==> src/rtl/shift_defs.sv <==
// rtl/shift_defs.sv - shared mode and burst-state encodings for the universal shift register
package shift_defs;

    // Manual operation selected by the mode port while idle
    typedef enum logic [1:0] {
        MODE_HOLD   = 2'b00,
        MODE_SHIFT  = 2'b01,
        MODE_LOAD   = 2'b10,
        MODE_ROTATE = 2'b11
    } mode_e;

    // Burst controller states
    typedef enum logic [1:0] {
        ST_IDLE  = 2'b00,
        ST_BURST = 2'b01,
        ST_DONE  = 2'b10
    } state_e;

    // Direction encoding: right moves toward bit 0, left toward the MSB
    localparam logic DIR_RIGHT = 1'b0;
    localparam logic DIR_LEFT  = 1'b1;

endpackage

==> src/rtl/usr_burst_ctrl.sv <==
// rtl/usr_burst_ctrl.sv - burst sequencing FSM and bit counter for the universal shift register
module usr_burst_ctrl
    import shift_defs::*;
#(
    parameter int WIDTH = 4
) (
    input  logic clk,
    input  logic rst,
    input  logic en,
    input  logic start,
    input  logic dir,
    output logic burst_dir,
    output logic busy,
    output logic done,
    output logic idle,
    output logic load_burst,
    output logic burst_step
);

    localparam int CW = $clog2(WIDTH + 1);
    localparam logic [CW-1:0] LAST_BIT = CW'(WIDTH - 1);

    state_e        state_q, state_d;
    logic [CW-1:0] cnt_q, cnt_d;
    logic          burst_dir_q, burst_dir_d;
    logic          busy_q, busy_d;
    logic          done_q, done_d;

    // Next-state logic: launch on start in IDLE, one shift per enabled BURST cycle, single DONE cycle
    always_comb begin
        state_d     = state_q;
        cnt_d       = cnt_q;
        burst_dir_d = burst_dir_q;
        load_burst  = 1'b0;
        burst_step  = 1'b0;
        case (state_q)
            ST_IDLE: begin
                if (start) begin
                    load_burst  = 1'b1;
                    burst_dir_d = dir;
                    cnt_d       = '0;
                    state_d     = ST_BURST;
                end
            end
            ST_BURST: begin
                if (en) begin
                    burst_step = 1'b1;
                    if (cnt_q == LAST_BIT) begin
                        // Counter is parked at zero so it never passes WIDTH-1
                        cnt_d   = '0;
                        state_d = ST_DONE;
                    end else begin
                        cnt_d = cnt_q + 1'b1;
                    end
                end
            end
            ST_DONE: begin
                // start is deliberately ignored here; a new burst must begin from IDLE
                state_d = ST_IDLE;
            end
            default: begin
                state_d = ST_IDLE;
            end
        endcase
        busy_d = (state_d == ST_BURST);
        done_d = (state_d == ST_DONE);
    end

    // Single state register with synchronous reset; busy/done registered from the next state
    always_ff @(posedge clk) begin
        if (rst) begin
            state_q     <= ST_IDLE;
            cnt_q       <= '0;
            burst_dir_q <= DIR_RIGHT;
            busy_q      <= 1'b0;
            done_q      <= 1'b0;
        end else begin
            state_q     <= state_d;
            cnt_q       <= cnt_d;
            burst_dir_q <= burst_dir_d;
            busy_q      <= busy_d;
            done_q      <= done_d;
        end
    end

    assign burst_dir = burst_dir_q;
    assign busy      = busy_q;
    assign done      = done_q;
    assign idle      = (state_q == ST_IDLE);

endmodule

==> src/rtl/nbit_universal_shift_reg.sv <==
// rtl/nbit_universal_shift_reg.sv - N-bit universal shift register with hold/shift/load/rotate and serialising burst
module nbit_universal_shift_reg
    import shift_defs::*;
#(
    parameter int WIDTH = 4
) (
    input  logic             clk,
    input  logic             rst,
    input  logic             en,
    input  logic [1:0]       mode,
    input  logic             dir,
    input  logic [WIDTH-1:0] datain,
    input  logic             ser_in,
    input  logic             start,
    output logic [WIDTH-1:0] dataout,
    output logic             sout,
    output logic             busy,
    output logic             done
);

    logic [WIDTH-1:0] data_q, data_d;
    logic             burst_dir;
    logic             idle;
    logic             load_burst;
    logic             burst_step;
    logic             sout_dir;

    // Move one place toward bit 0, fill enters at the MSB
    function automatic logic [WIDTH-1:0] step_right(input logic [WIDTH-1:0] v, input logic fill);
        return {fill, v[WIDTH-1:1]};
    endfunction

    // Move one place toward the MSB, fill enters at bit 0
    function automatic logic [WIDTH-1:0] step_left(input logic [WIDTH-1:0] v, input logic fill);
        return {v[WIDTH-2:0], fill};
    endfunction

    usr_burst_ctrl #(
        .WIDTH(WIDTH)
    ) u_ctrl (
        .clk        (clk),
        .rst        (rst),
        .en         (en),
        .start      (start),
        .dir        (dir),
        .burst_dir  (burst_dir),
        .busy       (busy),
        .done       (done),
        .idle       (idle),
        .load_burst (load_burst),
        .burst_step (burst_step)
    );

    // Datapath mux: burst launch and burst shifts take priority over the manual mode
    always_comb begin
        data_d = data_q;
        if (load_burst) begin
            data_d = datain;
        end else if (burst_step) begin
            data_d = (burst_dir == DIR_LEFT) ? step_left(data_q, ser_in)
                                             : step_right(data_q, ser_in);
        end else if (idle && en) begin
            case (mode_e'(mode))
                MODE_HOLD:   data_d = data_q;
                MODE_SHIFT:  data_d = (dir == DIR_LEFT) ? step_left(data_q, ser_in)
                                                        : step_right(data_q, ser_in);
                MODE_LOAD:   data_d = datain;
                MODE_ROTATE: data_d = (dir == DIR_LEFT) ? step_left(data_q, data_q[WIDTH-1])
                                                        : step_right(data_q, data_q[0]);
                default:     data_d = data_q;
            endcase
        end
    end

    // Register contents with synchronous clear
    always_ff @(posedge clk) begin
        if (rst) begin
            data_q <= '0;
        end else begin
            data_q <= data_d;
        end
    end

    // The serial output follows the latched burst direction while busy, the live dir otherwise
    assign sout_dir = busy ? burst_dir : dir;
    assign sout     = (sout_dir == DIR_LEFT) ? data_q[WIDTH-1] : data_q[0];
    assign dataout  = data_q;

endmodule

==> config.mk <==
export PLATFORM = asap7
export DESIGN_NAME = nbit_universal_shift_reg
export DESIGN_NICKNAME = d
export VERILOG_FILES = /design/src/rtl/shift_defs.sv /design/src/rtl/usr_burst_ctrl.sv /design/src/rtl/nbit_universal_shift_reg.sv
export SDC_FILE = /design/constraint.sdc
export NUM_CORES = 1
export LEC_CHECK = 0
export BUFFER_PORTS_ARGS = -buffer_cell BUFx4_ASAP7_75t_R
export CORE_MARGIN = 0.75
export CORE_UTILIZATION = 55
export CORNER = TC
export CTS_CLUSTER_SIZE = 14
export DETAILED_ROUTE_END_ITERATION = 8
export MAX_ROUTING_LAYER = M5
export PLACE_DENSITY = 0.8
export SETUP_SLACK_MARGIN = 2.0
export SYNTH_ARGS = -nofsm -noshare
export SYNTH_HDL_FRONTEND = slang
export SYNTH_SLANG_ARGS = --single-unit
==> constraint.sdc <==
# times in ps, capacitances in fF
create_clock -name clk -period 420 [get_ports clk]
set_input_delay 84 -clock clk [delete_from_list [all_inputs] [get_ports clk]]
set_output_delay 84 -clock clk [all_outputs]
set_load 5 [all_outputs]
==> results by group <==
Run status
  • Outcome: completed

Layout
  • Layout fillers: 109
  • Syn-to-layout area delta: 24.80%
  • Final Net Count: 131
  • Sequential Area: 2.916 um2
  • Final design utilization: 0.7161
  • Ant. Diodes: 0
  • Share of layout cells above drive strength 1: 0.3898
  • Multi-input logic area: 7.086 um2

Hold path
  • Hold/Removal Path Class: flip-flop to flip-flop
  • Worst hold stages: 1

Timing
  • Crit share post-route: 0.7742
  • Hold Vio Cnt, Final: 0
  • Max transition margin: 0.6398
  • Fmax: 3075 MHz
  • Tmin final: 325.2 ps
  • Fin. max-slew vios: 0
  • Setup slack after layout: 94.84 ps
  • Setup TNS: 0 ps
  • Least-Margin Pin Slew: 115.2 ps
  • Count of final setup violators: 0
  • RSZ-0062 raised after global routing: no
  • Worst clock skew: 2.207 ps

Setup path
  • CP Class: flip-flop to primary output
  • Kind of cell adding the most delay to the critical path: flip-flops
  • CP Data Required Time: 336 ps
  • Startpoint Class: flip-flop
  • Crit path cell chain: INVx1 -> AO21x1 -> NAND2x1 -> OA21x2 -> BUFx4
  • Crit path depth: 5
  • Worst Setup End Kind: primary output
  • CP max-delay cell: DFFHQNx1
  • Worst-path fanout max: 7
  • Crit path DAT: 241 ps
  • R2R depth: 5
  • Buf+Inv Stages, Crit Path: 2
  • Crit-path max cell delay: 77 ps

Routing
  • Detailed-route via count: 946
  • DRT iter0 DRCs: 16
  • Wire per inst: 1.493 um
  • DR vias/cell: 6.307
  • First-pass DRT Iterations: 4
  • DRC: 0
  • Wirelength, routed: 224 um
  • Routed Antenna Nets: 0

Synth
  • Yosys warns: 1
  • Seq/Total Area, Yosys: 0.2625
  • Synthesized area per cell: 0.1134 um2
  • Synthesized cell area: 11.11 um2
  • Synth Register Bits: 10
  • Synth area leaders: DFFHQNx1, AO21x1, NAND2x1
  • Post-synth cell types: 21
  • Top_reg_cell synth: DFFHQNx1
  • Post-synth ARST share: 0
  • Syn_nets: 110
  • Post-Synthesis Cells: 98
  • Share of the synthesized area in the top cell type: 0.2625
  • Largest area contributor in the netlist: DFFHQNx1

Floorplanning
  • Area of the core: 19.36 um2
  • Initial core utilization: 0.5738
  • Io pins: 19
  • Die H: 5.994 um
  • Row cnt: 16
  • Chip Width: 5.994 um
  • Die ar.: 35.93 um2

CTS
  • Skew-Pair Late Insertion Delay: 40 ps
  • CTS clock-pin slew for the worst setup and hold paths: 21 ps
  • Clock sink count: 10
  • Post-CTS setup buffers: 0
  • CTS hold repair buffers: 0
  • H-tree depth: 1
  • Longest Clk Path Bufs: 2
  • CTS tree: done
  • CTS buffer count: 3
  • Clock root buffer: BUFx2
  • Post-cts resize count: 0

Power and ir drop
  • Maximum VDD drop: 0.002295 V
  • Leakage: 0.01164 uW
  • P per Cell Area: 6470 nW/um2

Placement
  • Detail Placement HPWL: 182 um
  • Placement Setup Slack: 107.8 ps
  • RePlAce Congestion: 0.5714
  • Port bufs: 18

Job
  • Max Cap Viol: 0

GRT
  • Total global-route track usage: 0.1123
  • Vias in the first global route: 946
  • GRT overflow: 0
  • First-pass GRT wire length: 386 um
  • Largest net degree at the start of global routing: 12
## report_power, final
group / internal (uW) / switching, uW / total [uW]
logic: 18.0 / 15.8 / 33.8
registers: 30.8 / 3.14 / 33.9
clock network: 11.6 / 10.4 / 22.0
## kinds of logic after synthesis
group,synth area share
AOI/OAI and AO/OA,0.3517
and+or+nand+nor,0.2717
buffers and inverters,0.09974
DFF,0.2625
xor gates and xnor gates,0.01444
## Yosys cell counts, types with 2 or more instances
cell type and n:
AND2x2 6, AND3x1 5, AND3x2 2, AO21x1 21, AO221x1 4, AOI21x1 4
DFFHQNx1 10, INVx1 8, INVx2 3, NAND2x1 10, NOR2x1 5, OA211x2 7
OA21x2 2, OR3x1 4
## metrics by stage
stage	hold WS (ps)	power, uW	cell area [um2]	instances
after floorplan	52.51	59.44	11.11	98
after global placement	54.25	68.44	13.53	146
after CTS	56.25	89.74	13.87	150
after global routing	58.74	92.87	13.87	150
final	56.42	89.71	13.87	150
after detailed placement	56.42	68.68	13.53	146
## flip-flops by register name (all words and copies together), names as in the netlist
| signal | count |
|---|---|
| u_ctrl.cnt_q | 3 |
| dataout | 4 |
| u_ctrl.burst_dir | 1 |
| u_ctrl.state_q | 2 |
## cell type report
class / instances / area share
Timing Repair Buffer: 18 / 0.1325
Inverter: 13 / 0.05468
Clock buffer: 4 / 0.02419
Multi-Input combinational cell: 73 / 0.5110
Sequential cell: 10 / 0.2103
Tap cell: 32 / 0.06730
## worst register-to-register path: cells and delay by family (launching register included)
kind / cells / stage delay, ps
DFF: 1 / 102
and+or+nand+nor: 2 / 89
AOI/OAI and AO/OA: 3 / 76
## layout by cell type (no fill, tap or decap), types with 2 or more instances in the layout
cell type,n
BUFx2,3
OA211x2,7
AO21x1,21
AND2x2,6
DFFHQNx1,10
AND3x2,2
NOR2x1,5
INVx2,3
AO221x1,4
NAND2x1,10
OA21x2,2
BUFx4,18
AOI21x1,4
AND3x1,5
OR3x1,4
INVx1,8
## worst paths after layout
kind	startpoint	to	slack, ps
max	u_ctrl.burst_dir$_SDFFE_PP0P_	sout	95
min	u_ctrl.cnt_q[1]$_SDFFE_PP0P_	u_ctrl.cnt_q[1]$_SDFFE_PP0P_	56
max reg2reg	u_ctrl.state_q[1]$_SDFF_PP0_	dataout[1]$_SDFFE_PP0P_	142
min reg2reg	u_ctrl.cnt_q[1]$_SDFFE_PP0P_	u_ctrl.cnt_q[1]$_SDFFE_PP0P_	56
## per-layer routing
| layer | part of all wire | track usage | wire length [um] |
|---|---|---|---|
| M7 | 0 | - | 0 |
| M6 | 0 | - | 0 |
| M5 | 0.022 | 0.02408 | 5 |
| M4 | 0.089 | 0.02439 | 20 |
| M3 | 0.49 | 0.1662 | 110 |
| M2 | 0.40 | 0.2039 | 89 |
Note: power is estimated with default switching activity, not from simulation.
